[config.mk]
export PLATFORM = asap7
export DESIGN_NAME = mem_initiator
export DESIGN_NICKNAME = d
export VERILOG_FILES = /design/src/rtl/mem_initiator.sv
export SDC_FILE = /design/constraint.sdc
export NUM_CORES = 1
export LEC_CHECK = 0
export BUFFER_PORTS_ARGS = -buffer_cell BUFx2_ASAP7_75t_R
export CORE_MARGIN = 1.5
export CORE_UTILIZATION = 59
export CORNER = WC
export DETAILED_ROUTE_END_ITERATION = 8
export GPL_TIMING_DRIVEN = 0
export PLACE_DENSITY_LB_ADDON = 0.3
export SLEW_MARGIN = 10
export SYNTH_ARGS = -nofsm -noshare
export SYNTH_HDL_FRONTEND = slang
export SYNTH_SLANG_ARGS = --single-unit
[constraint.sdc]
# times in ps, capacitances in fF
create_clock -name CLK -period 780 [get_ports CLK]
set_input_delay 78 -clock CLK [delete_from_list [all_inputs] [get_ports CLK]]
set_output_delay 78 -clock CLK [all_outputs]
set_load 0.5 [all_outputs]
[src/rtl/mem_initiator.sv]
// Memory-side strobe master: sequences N_OE/N_WE with setup, strobe-width and recovery
// cycles, and does read-modify-write for sub-word stores. Optional: MEM_INITIATOR_ALIGN_CHECK_EN.
module mem_initiator #(
    parameter int unsigned WAIT_CYCLES = 1
) (
    input  logic        CLK,
    input  logic        N_RST,
    input  logic        REQ,
    input  logic        WR,
    input  logic [1:0]  SIZE,
    input  logic        SIGNED,
    input  logic [31:0] REQ_ADDR,
    input  logic [31:0] REQ_DATA,
    output logic        BUSY,
    output logic        DONE,
    output logic        ERR,
    output logic [31:0] RDATA,
    output logic [31:0] ADDR,
    output logic        N_WE,
    output logic        N_OE,
    output logic [31:0] BUS_OUT,
    input  logic [31:0] BUS_IN
);

    typedef enum logic [2:0] {
        S_IDLE,
        S_RD,
        S_SETUP,
        S_WR,
        S_FIN
    } state_t;

    localparam logic [3:0] CNT_INIT = 4'(WAIT_CYCLES - 32'd1);

    state_t      r_state;
    logic [3:0]  r_cnt;
    logic        r_wr;
    logic [1:0]  r_size;
    logic        r_signed;
    logic [1:0]  r_lo;
    logic [15:0] r_data;
    logic        r_busy;
    logic        r_done;
    logic [31:0] r_rdata;
    logic [31:0] r_addr;
    logic        r_n_we;
    logic        r_n_oe;
    logic [31:0] r_bus_out;

    logic [7:0]  w_byte;
    logic [15:0] w_half;
    logic [31:0] w_load_val;
    logic [31:0] w_merge;

    // Lane extraction and sub-word merge both work on the word currently on BUS_IN.
    always_comb begin
        w_byte = BUS_IN[{r_lo, 3'b000} +: 8];
        w_half = r_lo[1] ? BUS_IN[31:16] : BUS_IN[15:0];
        case (r_size)
            2'b00:   w_load_val = {{24{r_signed & w_byte[7]}}, w_byte};
            2'b01:   w_load_val = {{16{r_signed & w_half[15]}}, w_half};
            default: w_load_val = BUS_IN;
        endcase
    end

    always_comb begin
        w_merge = BUS_IN;
        if (r_size == 2'b00) begin
            w_merge[{r_lo, 3'b000} +: 8] = r_data[7:0];
        end else if (r_lo[1]) begin
            w_merge[31:16] = r_data;
        end else begin
            w_merge[15:0] = r_data;
        end
    end

`ifdef MEM_INITIATOR_ALIGN_CHECK_EN
    logic r_err;
    logic w_misalign;

    assign w_misalign = ((SIZE == 2'b01) && REQ_ADDR[0]) ||
                        (SIZE[1] && (REQ_ADDR[1:0] != 2'b00));
    assign ERR = r_err;
`else
    assign ERR = 1'b0;
`endif

    always_ff @(posedge CLK or negedge N_RST) begin
        if (!N_RST) begin
            r_state   <= S_IDLE;
            r_cnt     <= '0;
            r_wr      <= 1'b0;
            r_size    <= '0;
            r_signed  <= 1'b0;
            r_lo      <= '0;
            r_data    <= '0;
            r_busy    <= 1'b0;
            r_done    <= 1'b0;
            r_rdata   <= '0;
            r_addr    <= '0;
            r_n_we    <= 1'b1;
            r_n_oe    <= 1'b1;
            r_bus_out <= '0;
`ifdef MEM_INITIATOR_ALIGN_CHECK_EN
            r_err     <= 1'b0;
`endif
        end else begin
            r_done <= 1'b0;
            case (r_state)
                S_IDLE: begin
                    if (REQ) begin
                        r_wr     <= WR;
                        r_size   <= SIZE;
                        r_signed <= SIGNED;
                        r_lo     <= REQ_ADDR[1:0];
                        r_data   <= REQ_DATA[15:0];
                        r_addr   <= {REQ_ADDR[31:2], 2'b00};
                        r_busy   <= 1'b1;
`ifdef MEM_INITIATOR_ALIGN_CHECK_EN
                        r_err    <= w_misalign;
                        if (w_misalign) begin
                            r_done  <= 1'b1;
                            r_state <= S_FIN;
                        end else
`endif
                        if (WR && SIZE[1]) begin
                            r_bus_out <= REQ_DATA;
                            r_state   <= S_SETUP;
                        end else begin
                            r_n_oe  <= 1'b0;
                            r_cnt   <= CNT_INIT;
                            r_state <= S_RD;
                        end
                    end
                end
                S_RD: begin
                    if (r_cnt == 4'd0) begin
                        r_n_oe <= 1'b1;
                        if (r_wr) begin
                            r_bus_out <= w_merge;
                            r_state   <= S_SETUP;
                        end else begin
                            r_rdata <= w_load_val;
                            r_done  <= 1'b1;
                            r_state <= S_FIN;
                        end
                    end else begin
                        r_cnt <= r_cnt - 4'd1;
                    end
                end
                S_SETUP: begin
                    r_n_we  <= 1'b0;
                    r_cnt   <= CNT_INIT;
                    r_state <= S_WR;
                end
                S_WR: begin
                    if (r_cnt == 4'd0) begin
                        r_n_we  <= 1'b1;
                        r_done  <= 1'b1;
                        r_state <= S_FIN;
                    end else begin
                        r_cnt <= r_cnt - 4'd1;
                    end
                end
                S_FIN: begin
                    r_busy  <= 1'b0;
                    r_state <= S_IDLE;
                end
                default: r_state <= S_IDLE;
            endcase
        end
    end

    assign BUSY    = r_busy;
    assign DONE    = r_done;
    assign RDATA   = r_rdata;
    assign ADDR    = r_addr;
    assign N_WE    = r_n_we;
    assign N_OE    = r_n_oe;
    assign BUS_OUT = r_bus_out;

endmodule

Yosys cells after proc, flatten, opt, wreduce, memory -nomap -nowiden
Index checks and enable logic that the tools add are counted.

Flip-flop bits (word level): 127. Input bits: 103. Output and inout bits: 101. Logic and storage cells: 83.

Add/sub/neg operators: 2. Equal/unequal tests: 12. Shift operators: 3. Mux-type cells: 32. Bitwise operators: 3. Reductions and logical operators: 17.

Operators with widths (number): $mux 32 (5); $pmux 32 s2 (2); $mux 16 (3); $bwmux 32 (1); $shift 8x7->32 const A (1); $shiftx 32x6->8 (1); $shiftx 8x7->32 (1); $ne 2x2->1 const B (7); $mux 3 (4); $mux 4 (3); $pmux 3 s4 (1); $pmux 4 s3 (1); $pmux 1 s2 (4); $reduce_and 4->1 (2); $mux 1 (7); $neg 5->7 (1); $eq 3x2->1 const B (2); $reduce_and 2->1 (3); $reduce_and 3->1 (2); $reduce_bool 2->1 (3); $reduce_and 5->1 (1); $logic_not 4->1 (1); $sub 4x1->4 const B (1); $eq 3x1->1 const B (1); 10 further kinds (11).

Logic depth before layout (Yosys ltp)
Gate-level depths: netlist (run 1).

Word-level depth: 7. Gate-level depth with buffers: 9. Gate-level depth less buffers: 5.

Least setup slack after synthesis (run 1)
No wires, ideal clock.

Path type: flip-flop to flip-flop. Start point: register r_cnt[0]. End point: register r_bus_out[16], in the netlist BUS_OUT[16]. Library setup time: 38.8 ps. Data arrival time: 392.7 ps. Data required time: 741.2 ps. Path slack: 348.5 ps. Cell stages (with the launch flop): 8. Buffers on the path: 2. Period minus slack after synthesis: 431.5 ps. Path through: DFFASRHQNx1 > AND4x2 > AND5x1 > OR2x2 > BUFx6f > BUFx12f > OAI21x1 > OAI22x1.

Longest elaborated chain between the ends: 3.

Ends and longest elaborated chain: from (decl) (line 36) `logic [3:0] r_cnt;`; from (signal assigned) (line 148) `r_cnt <= r_cnt - 4'd1;`; from (signal assigned) (line 162) `r_cnt <= r_cnt - 4'd1;`; $logic_not 4->1 (line 137) `if (r_cnt == 4'd0) begin`; $ne 2x2->1 (no source line); $reduce_and 5->1 (no source line); to (signal assigned) (line 140) `r_bus_out <= w_merge;`; to (decl) (line 48) `logic [31:0] r_bus_out;`.

Every way passes these cells. A chain may end at the register's enable or synchronous reset.

Final worst setup path (run 1)
Start point: register r_lo[0]. End point: register r_bus_out[13], in the netlist BUS_OUT[13].

Longest elaborated chain between the ends: 7. Elaborated cells between the ends (all ways): 8. Classes of those cells: add/sub: 1; shift: 2; mux: 5.

Ends and longest elaborated chain: from (decl) (line 40) `logic [1:0] r_lo;`; from (signal assigned) (line 115) `r_lo <= REQ_ADDR[1:0];`; $neg 5->7 * (line 69) `w_merge[{r_lo, 3'b000} +: 8] = r_data[7:0];`; $shiftx 8x7->32 or $shift 8x7->32 (tied branches) (line 69); $bwmux 32 * (line 69); $mux 32 * (line 68) `if (r_size == 2'b00) begin`; $mux 32 * (line 139) `if (r_wr) begin`; $mux 32 * (line 137); $pmux 32 s2 * (line 109) `case (r_state)`.

Every way passes the cells marked *; elsewhere a longest branch is shown, timed or not. The select of a mux whose other input is x is not followed.

==> out/results.txt, run 1 <==
Clock Tree Buf Depth = 2
Required time of the critical path = 870 ps
Die Wd = 16.39 um
Worst vdd rail ir drop = 2284 uV
RSZ-0062 raised after global routing = no
CP Buf/Inv Count = 2
Vias per cell = 6.860
Synth cell types = 31
Post-Syn Area = 105.7 um2
Post-DR wirelength/cell = 2.185 um
Detailed Route WL = 2841 um
Critical path class = reg -> reg
Crit path to = BUS_OUT[13]
Number of nets in the layout = 1292
Die height = 16.39 um
Mapped Cells = 761
Routed Antenna Nets = 0
Total power = 0.001037 W
Register bit total from synthesis = 127
Pleak = 1367 nW
Die area = 268.5 um2
DRT iter0 DRCs = 249
Tightest Pin Transition = 188.3 ps
Fmax achieved = 2.060 GHz
Commonest non-fill, non-tap cells in the layout = BUFx2 (319), DFFASRHQNx1 (127), TIEHIx1 (127), INVx1 (125), AO21x1 (101)
FP Rows = 49
Commonest non-fill, non-tap cell in the layout = BUFx2
Worst R2R End = BUS_OUT[13]
Max Clock Skew = 9.549 ps
Fill count = 889
Number of port buffers = 200
Worst setup EP type = register
Final setup vio count = 0
Hold Buf Count CTS = 72
Non-Filler Instances = 1300
GPL Wtd Cong = 0.6004
Max stage delay on crit path = 131 ps
Syn Area/Cell = 0.1390 um2
Root Driver = BUFx4
Initial Util = 59.93%
Crit path cell chain = INVx1, BUFx2, NAND2x1, OA211x2, OR3x1, AOI22x1
Layout area overhead = 33.16%
Status = finished, final reports clean
Pwr Density = 7364 mW/mm2
Residual DRC = 0
Critical-path top delay cell = DFFASRHQNx1
Sequential-to-total area share from yosys stat = 45.53%
Worst-path clk slew = 23 ps
Sinks on Clock Net = 127
Crit Path Max Fanout = 10
Yosys warnings = 1
CP Depth = 6
Routed vias = 8918
Final Core Density = 79.80%
Crit path launch = r_lo[0]
Top cell type's share of synthesized area = 45.53%
Yosys top cell by area = DFFASRHQNx1
CTS tree = done
H-Tree Depth = 4
Post-route clock period utilization = 62.23%
Worst R2R Setup Slack = 295 ps
Drt first pass iters = 4
Number of CTS-inserted buffers = 17
Largest net degree at the start of global routing = 42
Slew Limit Fails = 0
Max cap viols = 0
Min Clock Period, post-route = 485.4 ps
Cells on worst reg2reg path = 6
I/O pin cnt = 204
Ant. Diodes = 0
Gr usage total = 12.75%
Crit path DAT = 575 ps
Hold Path Class = in -> reg
R2r startpoint = r_lo[0]
Floorplan core area = 176.5 um2
Post-DP HPWL = 2124 um
First-pass GRT wire length = 4299 um
Top cells by area, synth = DFFASRHQNx1 (46%), AO21x1 (8.4%), INVx1 (5.2%)
Share of cells above drive strength 1 = 40.10%
Post-CTS setup buffers = 0
Vias in the first global route = 8274
Crit path launch type = register
CP delay by family, top = flip-flops
Total negative slack = 0 ps
Max transition margin = 41.15%
Hold Slack = 4.549 ps
Resize count post-CTS = 0
Final Hold Fails = 0
Inst Count DP = 1190
Clock Latency Late Sink = 127 ps
Congestion Overflow GR = 0
[how the worst min path moves through the flow]
stage / start / slack (ps) / cells after the start / endpoint
after floorplan: N_RST / 35 / 0 / N_OE
after global placement: BUS_OUT[20] / 82 / 1 / BUS_OUT[20]
after detailed placement: BUS_OUT[20] / 83 / 1 / BUS_OUT[20]
after CTS: BUS_IN[24] / 0.3 / 3 / RDATA[24]
after global routing: BUS_IN[28] / -0.2 / 3 / RDATA[28]
final: BUS_IN[26] / 5 / 3 / RDATA[26]
[kinds of logic (layout without fill, tap and decap cells)]
kind of cell,count (synthesis),after routing,synth area share [%]
other,2,130,0.08272
AND/OR/NAND/NOR,159,159,13.33
buffers and inverters,187,500,10.31
flip-flops,127,127,45.53
XOR/XNOR,1,1,0.1517
AO/OA/AOI/OAI,285,285,30.59
[where the power goes]
| part | switching [W] | internal, W | total, W |
|---|---|---|---|
| Clock | 0.0000660 | 0.0000977 | 0.000164 |
| Sequential | 0.0000620 | 0.000264 | 0.000326 |
| Combinational | 0.000270 | 0.000276 | 0.000547 |
[cell usage after synthesis, drive strengths merged]
library cell and number:
DFFASRHQN 127, AND5 1, AND4 5, OAI21 28
OR2 9, AO22 7, AOI21 18, INV 125
NAND2 46, OAI22 20, TIELO 1, OA22 17
AND3 8, AO21 101, AOI22 31, OR3 10
OA21 25, XOR2 1, AO221 8, TIEHI 1
OA211 29, NOR2 61, AO32 1, NAND3 1
AND2 18, BUF 62
[sequential cells by signal (all words and copies together) (netlist names), 2 cells and up]
name	cells
ADDR	30
BUS_OUT	32
r_data	16
r_cnt	4
r_lo	2
r_state	3
r_size	2
RDATA	32
[stage by stage]
| stage | setup WS [ps] | instance area (um2) |
|---|---|---|
| 4_1_cts | 304.0 | 140.4 |
| 3_3_place_gp | 179.5 | 128.8 |
| 2_1_floorplan | 348.5 | 111.3 |
| 3_5_place_dp | 310.3 | 129.8 |
| 5_1_grt | 289.1 | 140.8 |
| 6_report | 294.6 | 140.8 |
[worst reg2reg max path, stage by stage, from the launching register on]
cell and delay, ps:
DFFASRHQNx1 131, INVx1 62, BUFx2 67, NAND2x1 49, OA211x2 66, OR3x1 51
AOI22x1 25
[routing by layer]
layer / routed length [um] / up-vias / global-route usage (%)
M3: 1403 / 819 / 26.33
M4: 406 / 146 / 5.252
M1: - / 3270 / -
M5: 163 / 2 / 4.127
M7: 0 / - / 0
M6: 0 / 0 / 0
M2: 868 / 4681 / 26.72
[area by class of cell]
cell class              count  area [um2]  share of cell area, %
flip-flops and latches    127       48.14                  34.19
multi-input cells         445       46.61                  33.10
repair buffers            281       21.30                  15.13
tie cells                 130       5.686                  4.038
inverters                 125       5.468                  3.883
plain buffers              62       5.438                  3.862
clock buffers              23       4.461                  3.168
well taps                  98       2.858                  2.029
clock inverters             9      0.8456                 0.6005
Power figures use the tool's default switching activity.
==> run 2: changes to the inputs <==
ABC_AREA = 1   (was not set)
CORE_UTILIZATION = 57   (was 59)
clock period = 500 ps   (was 780 ps; I/O delays follow)
==> out/results.txt, run 2 <==
Vias in the first global route = 10450 (+26%)
Die area = 321.8 um2 (+20%)
Max Clock Skew = 8.326 ps (-1.223 ps)
First-pass GRT wire length = 5618 um (+31%)
Die height = 17.94 um (+9.5%)
Commonest non-fill, non-tap cells in the layout = BUFx2 (431), OAI21x1 (159), NOR2x1 (139), INVx1 (131)
Critical-path top delay cell = DFFASRHQNx1
Mapped Cells = 1001 (+32%)
Count leader, synth = OAI21x1
Post-DR wirelength/cell = 2.220 um (+1.6%)
Crit Path Max Fanout = 10 (unchanged)
Yosys top cell by area = DFFASRHQNx1
Worst-path clk slew = 28 ps (+5 ps)
Number of port buffers = 200 (unchanged)
Worst setup EP type = register
Gr usage total = 13.72% (+0.96 points)
Most used DFF post-synth = DFFASRHQNx1
Ant. Diodes = 0 (unchanged)
Cell area after layout = 170.5 um2 (+21%)
Worst R2R End = BUS_OUT[19]
Sinks on Clock Net = 127 (unchanged)
Status = finished, final reports clean
Largest net degree at the start of global routing = 47 (+12%)
Total power = 0.001911 W (+84%)
Root Driver = BUFx4
Sequential-to-total area share from yosys stat = 37.84% (-7.7 points)
Worst R2R Setup Slack = 30 ps (-264 ps)
Commonest non-fill, non-tap cell in the layout = BUFx2
DRT iter0 DRCs = 238 (-4.4%)
Fill count = 1018 (+15%)
WL M3 = 1844 um (+31%)
Initial Util = 58.55% (-1.4 points)
Final Core Density = 78.46% (-1.3 points)
Placed inst area = 151.4 um2 (+17%)
Clock Tree Buf Depth = 2 (unchanged)
Register bit total from synthesis = 127 (unchanged)
Critical path class = reg -> reg
GPL Wtd Cong = 0.6166 (+2.7%)
H-Tree Depth = 4 (unchanged)
Synth cell types = 29 (-6.5%)
Share of cells above drive strength 1 = 36.75% (-3.3 points)
Crit path DAT = 561 ps (-14 ps)
Layout area overhead = 34.01%
Wl on M2 = 1139 um (+31%)
Total negative slack = 0 ps (unchanged)
Post-Syn Area = 127.2 um2 (+20%)
I/O pin cnt = 204 (unchanged)
Final Hold Fails = 0 (unchanged)
Cells on worst reg2reg path = 6 (unchanged)
Crit path launch = r_cnt[0]
Post-route clock period utilization = 93.90% (+32 points)
Final setup vio count = 0 (unchanged)
Routed Antenna Nets = 0 (unchanged)
Multi-input logic area = 67.27 um2 (+44%)
Hold depth = 4 (+1)
Crit path cell chain = NAND2x2, NOR3x2, OAI21x1, BUFx2, OAI21x1, OAI21x1
Die Wd = 17.94 um (+9.5%)
Async S/R FF share, synth = 100.0% (unchanged)
Pwr Density = 11210 mW/mm2 (+52%)
Required time of the critical path = 591 ps (-279 ps)
Floorplan core area = 217.3 um2 (+23%)
Pleak = 1634 nW (+20%)
Worst hold endpoint = ADDR[16]
Min Clock Period, post-route = 469.5 ps (-15.89 ps)
Routed wl M4 = 526 um (+30%)
Routed vias = 11300 (+27%)
Number of CTS-inserted buffers = 17 (unchanged)
Post-CTS setup buffers = 0 (unchanged)
Max transition margin = 50.26% (+9.1 points)
RSZ-0062 raised after global routing = no
Vias per cell = 6.857 (about the same)
Top cells by count, synth = OAI21x1 (159), NOR2x1 (139), INVx1 (131)
Post-DP HPWL = 2662 um (+25%)
Number of nets in the layout = 1630 (+26%)
Slew Limit Fails = 0 (unchanged)
Syn Area/Cell = 0.1271 um2 (-8.5%)
Worst vdd rail ir drop = 4000 uV (+75%)
Congestion Overflow GR = 0 (unchanged)
Max stage delay on crit path = 125 ps (-7 ps)
CTS tree = done
FP Rows = 54 (+10%)
Detailed Route WL = 3658 um (+29%)
R2r startpoint = r_cnt[0]
Hold Path Class = in -> reg
Residual DRC = 0 (unchanged)
Worst path most repeated cell = OAI21x1
Clock Latency Late Sink = 126 ps (about the same)
Max cap viols = 0 (unchanged)
Top cell type's share of synthesized area = 37.84% (-7.7 points)
Reg area = 48.14 um2 (unchanged)
Drt first pass iters = 4 (unchanged)
Tightest Pin Transition = 159.2 ps (-29.15 ps)
Top cells by area, synth = DFFASRHQNx1 (38%), OAI21x1 (15%), NOR2x1 (9.6%)
Fmax achieved = 2.130 GHz (+3.4%)
Crit path launch type = register
HP Start = REQ_ADDR[16]
Yosys warnings = 1 (unchanged)
[run 2: how the worst max path moves through the flow]
stage / endpoint / cells after the start
finish: BUS_OUT[19] / 6
global route: BUS_OUT[13] / 6
CTS: BUS_OUT[13] / 6
detailed placement: BUS_OUT[19] / 6
global placement: N_OE / 1
floorplan: BUS_OUT[12] / 6
[run 2: per-layer routing]
layer  share of wire [%]  track usage (%)  vias to the layer above
M1                     -                -                     4136
M2                    31            29.41                     6034
M3                    50            28.74                      989
M4                    14            4.945                      140
M5                   4.0            3.800                        2
M6                     0                0                        0
M7                     0                0                        -
[run 2: final cells by class]
type / instances / share of cell area (%)
clock buffers: 18 / 2.095
well taps: 108 / 1.847
repair buffers: 379 / 16.65
clock inverters: 14 / 1.505
tie cells: 130 / 3.335
plain buffers: 74 / 3.412
flip-flops and latches: 127 / 28.24
multi-input cells: 664 / 39.46
inverters: 134 / 3.463
[run 2: cell families after synthesis]
group	count (synthesis)	synth area share, %
AOI/OAI and AO/OA	374	32.17
xor gates and xnor gates	1	0.1261
buffers and inverters	208	9.214
DFF	127	37.84
other	2	0.06876
and+or+nand+nor	289	20.58
[run 2: what timing repair did]
| action | 4_1_cts | 5_1_grt |
|---|---|---|
| endpoints found under the setup margin | 0 | 0 |
| hold buffers | 174 | 3 |
| endpoints found under the hold margin | 165 | 3 |
[run 2: per-stage QoR]
stage          hold WS (ps)  std cells  setup slack (ps)
4_1_cts              0.9641       1645             35.84
3_5_place_dp          65.41       1439             42.12
2_1_floorplan         7.158       1129             81.18
5_1_grt              0.1337       1648             14.77
6_report              4.524       1648             30.48
3_3_place_gp          80.95       1437            -60.70
[run 2: critical path: cells and delay by family (launching register included)]
| family | cells | cell delay (ps) |
|---|---|---|
| flops | 1 | 125 |
| compound gates | 3 | 121 |
| simple gates | 2 | 98 |
| buf+inv | 1 | 87 |
[run 2: where the power goes]
part | internal (W) | switching, W
logic | 0.000480 | 0.000681
clock network | 0.000132 | 0.000119
registers | 0.000408 | 0.0000890
==> run 3: changes to the inputs <==
BUFFER_PORTS_ARGS = -buffer_cell BUFx4_ASAP7_75t_R   (was -buffer_cell BUFx2_ASAP7_75t_R)
==> out/results.txt, run 3 (synthesis results as in run 2) <==
CTS tree = done
Pleak = 1761 nW (+7.7%)
Max cap viols = 0 (unchanged)
Routed wl M4 = 523 um (-0.57%)
Sinks on Clock Net = 127 (unchanged)
HP Start = BUS_IN[18]
H-Tree Depth = 4 (unchanged)
Die height = 17.94 um (unchanged)
Hold Slack = 4.402 ps (-0.1216 ps)
Critical path class = reg -> reg
Total negative slack = 0 ps (unchanged)
GPL Wtd Cong = 0.6106 (-0.97%)
Final setup vio count = 0 (unchanged)
Total power = 0.001968 W (+3.0%)
Final Core Density = 79.88% (+1.4 points)
Worst hold endpoint = RDATA[18]
Non-Filler Instances = 1619 (-1.8%)
Crit Path Max Fanout = 10 (unchanged)
Worst R2R Setup Slack = 32 ps (about the same)
Number of CTS-inserted buffers = 17 (unchanged)
Routed vias = 11100 (-1.8%)
Status = finished, final reports clean
Die Wd = 17.94 um (unchanged)
Cells on worst reg2reg path = 6 (unchanged)
Layout area overhead = 36.43%
Fmax achieved = 2.135 GHz (+0.26%)
Resize count post-CTS = 0
Root Driver = BUFx4
Congestion Overflow GR = 0 (unchanged)
Wl on M2 = 1127 um (-1.1%)
Worst vdd rail ir drop = 4920 uV (+23%)
Die area = 321.8 um2 (unchanged)
Clock Tree Buf Depth = 2 (unchanged)
Max transition margin = 38.24% (-12 points)
First-pass GRT wire length = 5656 um (+0.68%)
Final Hold Fails = 0 (unchanged)
DRT iter0 DRCs = 170 (-29%)
Inst Count DP = 1439 (unchanged)
Worst setup EP type = register
Hold Path Class = in -> reg
Slew Limit Fails = 0 (unchanged)
Drt first pass iters = 4 (unchanged)
Residual DRC = 0 (unchanged)
Number of nets in the layout = 1601 (-1.8%)
Post-DP HPWL = 2678 um (+0.62%)
R2r startpoint = r_cnt[0]
RSZ-0062 raised after global routing = no
Crit path launch type = register
Commonest non-fill, non-tap cell in the layout = BUFx2
Fill count = 1028 (+0.98%)
Required time of the critical path = 590 ps (about the same)
Worst R2R End = BUS_OUT[17]
Number of port buffers = 200 (unchanged)
Vias per cell = 6.858 (about the same)
FP Rows = 54 (unchanged)
Vias in the first global route = 10570 (+1.2%)
Crit path DAT = 559 ps (-2 ps)
Post-DR wirelength/cell = 2.262 um (+1.9%)
Largest net degree at the start of global routing = 53 (+13%)
Post-route clock period utilization = 93.66% (-0.25 points)
Commonest non-fill, non-tap cells in the layout = BUFx2 (205), BUFx4 (201), OAI21x1 (159), NOR2x1 (139), INVx1 (131)
Ant. Diodes = 0 (unchanged)
WL M3 = 1875 um (+1.7%)
Highest metal used = M5
Pwr Density = 11340 mW/mm2 (+1.2%)
Detailed Route WL = 3662 um (+0.11%)
Floorplan core area = 217.3 um2 (unchanged)
Clock Latency Late Sink = 125 ps (about the same)
Tightest Pin Transition = 197.6 ps (+38.47 ps)
Min Clock Period, post-route = 468.3 ps (-1.236 ps)
Share of cells above drive strength 1 = 35.54% (-1.2 points)
Worst-path clk slew = 24 ps (-3 ps)
Max Clock Skew = 8.236 ps (-0.08987 ps)
Routed Antenna Nets = 0 (unchanged)
I/O pin cnt = 204 (unchanged)
Hold depth = 4 (unchanged)
Gr usage total = 13.84% (+0.13 points)
Initial Util = 58.55% (unchanged)
## run 3: worst max-delay path, stage by stage, from the launching register on
cell and delay [ps]:
DFFASRHQNx1 124, NAND2x2 50, NOR3x2 48, OAI21x1 74
BUFx2 86, OAI21x1 29, OAI21x1 17
## run 3: how the worst max path moves through the flow
stage             start           to  slack [ps]
6_report       r_cnt[0]  BUS_OUT[17]          32
5_1_grt        r_cnt[0]  BUS_OUT[18]          13
2_1_floorplan  r_cnt[0]  BUS_OUT[12]          81
3_5_place_dp   r_cnt[0]  BUS_OUT[18]          37
4_1_cts        r_cnt[0]  BUS_OUT[18]          32
3_3_place_gp   r_cnt[0]  BUS_OUT[19]          46
## run 3: final cells by class
class | count | area (um2) | share of cell area (%)
plain buffers | 74 | 5.817 | 3.352
clock buffers | 20 | 3.820 | 2.201
clock inverters | 12 | 1.662 | 0.9576
inverters | 134 | 5.905 | 3.402
multi-input cells | 664 | 67.27 | 38.76
flip-flops and latches | 127 | 48.14 | 27.74
well taps | 108 | 3.149 | 1.814
tie cells | 130 | 5.686 | 3.276
repair buffers | 350 | 32.12 | 18.50
## run 3: through the flow
step	setup WS (ps)	instance area, um2
final	31.72	173.6
after detailed placement	37.38	157.3
after floorplan	81.18	132.8
after global placement	46.37	156.4
after CTS	32.31	173.5
after global routing	13.37	173.6
## run 3: routing by layer
layer / track usage [%] / up-vias
M1: - / 4078
M2: 29.22 / 5901
M4: 4.836 / 140
M3: 29.70 / 984
M6: 0 / 0
M7: 0 / -
M5: 3.575 / 0
## run 3: what timing repair did
action                    4_1_cts  5_1_grt
hold buffers                  147        1
hold endpoints to repair      234        1
setup buffers                   0        0
## run 3: power breakdown
group	internal [W]	switching [W]	leakage (nW)
clock	0.000136	0.000112	99.3
combinational	0.000540	0.000680	1360
sequential	0.000408	0.0000903	303
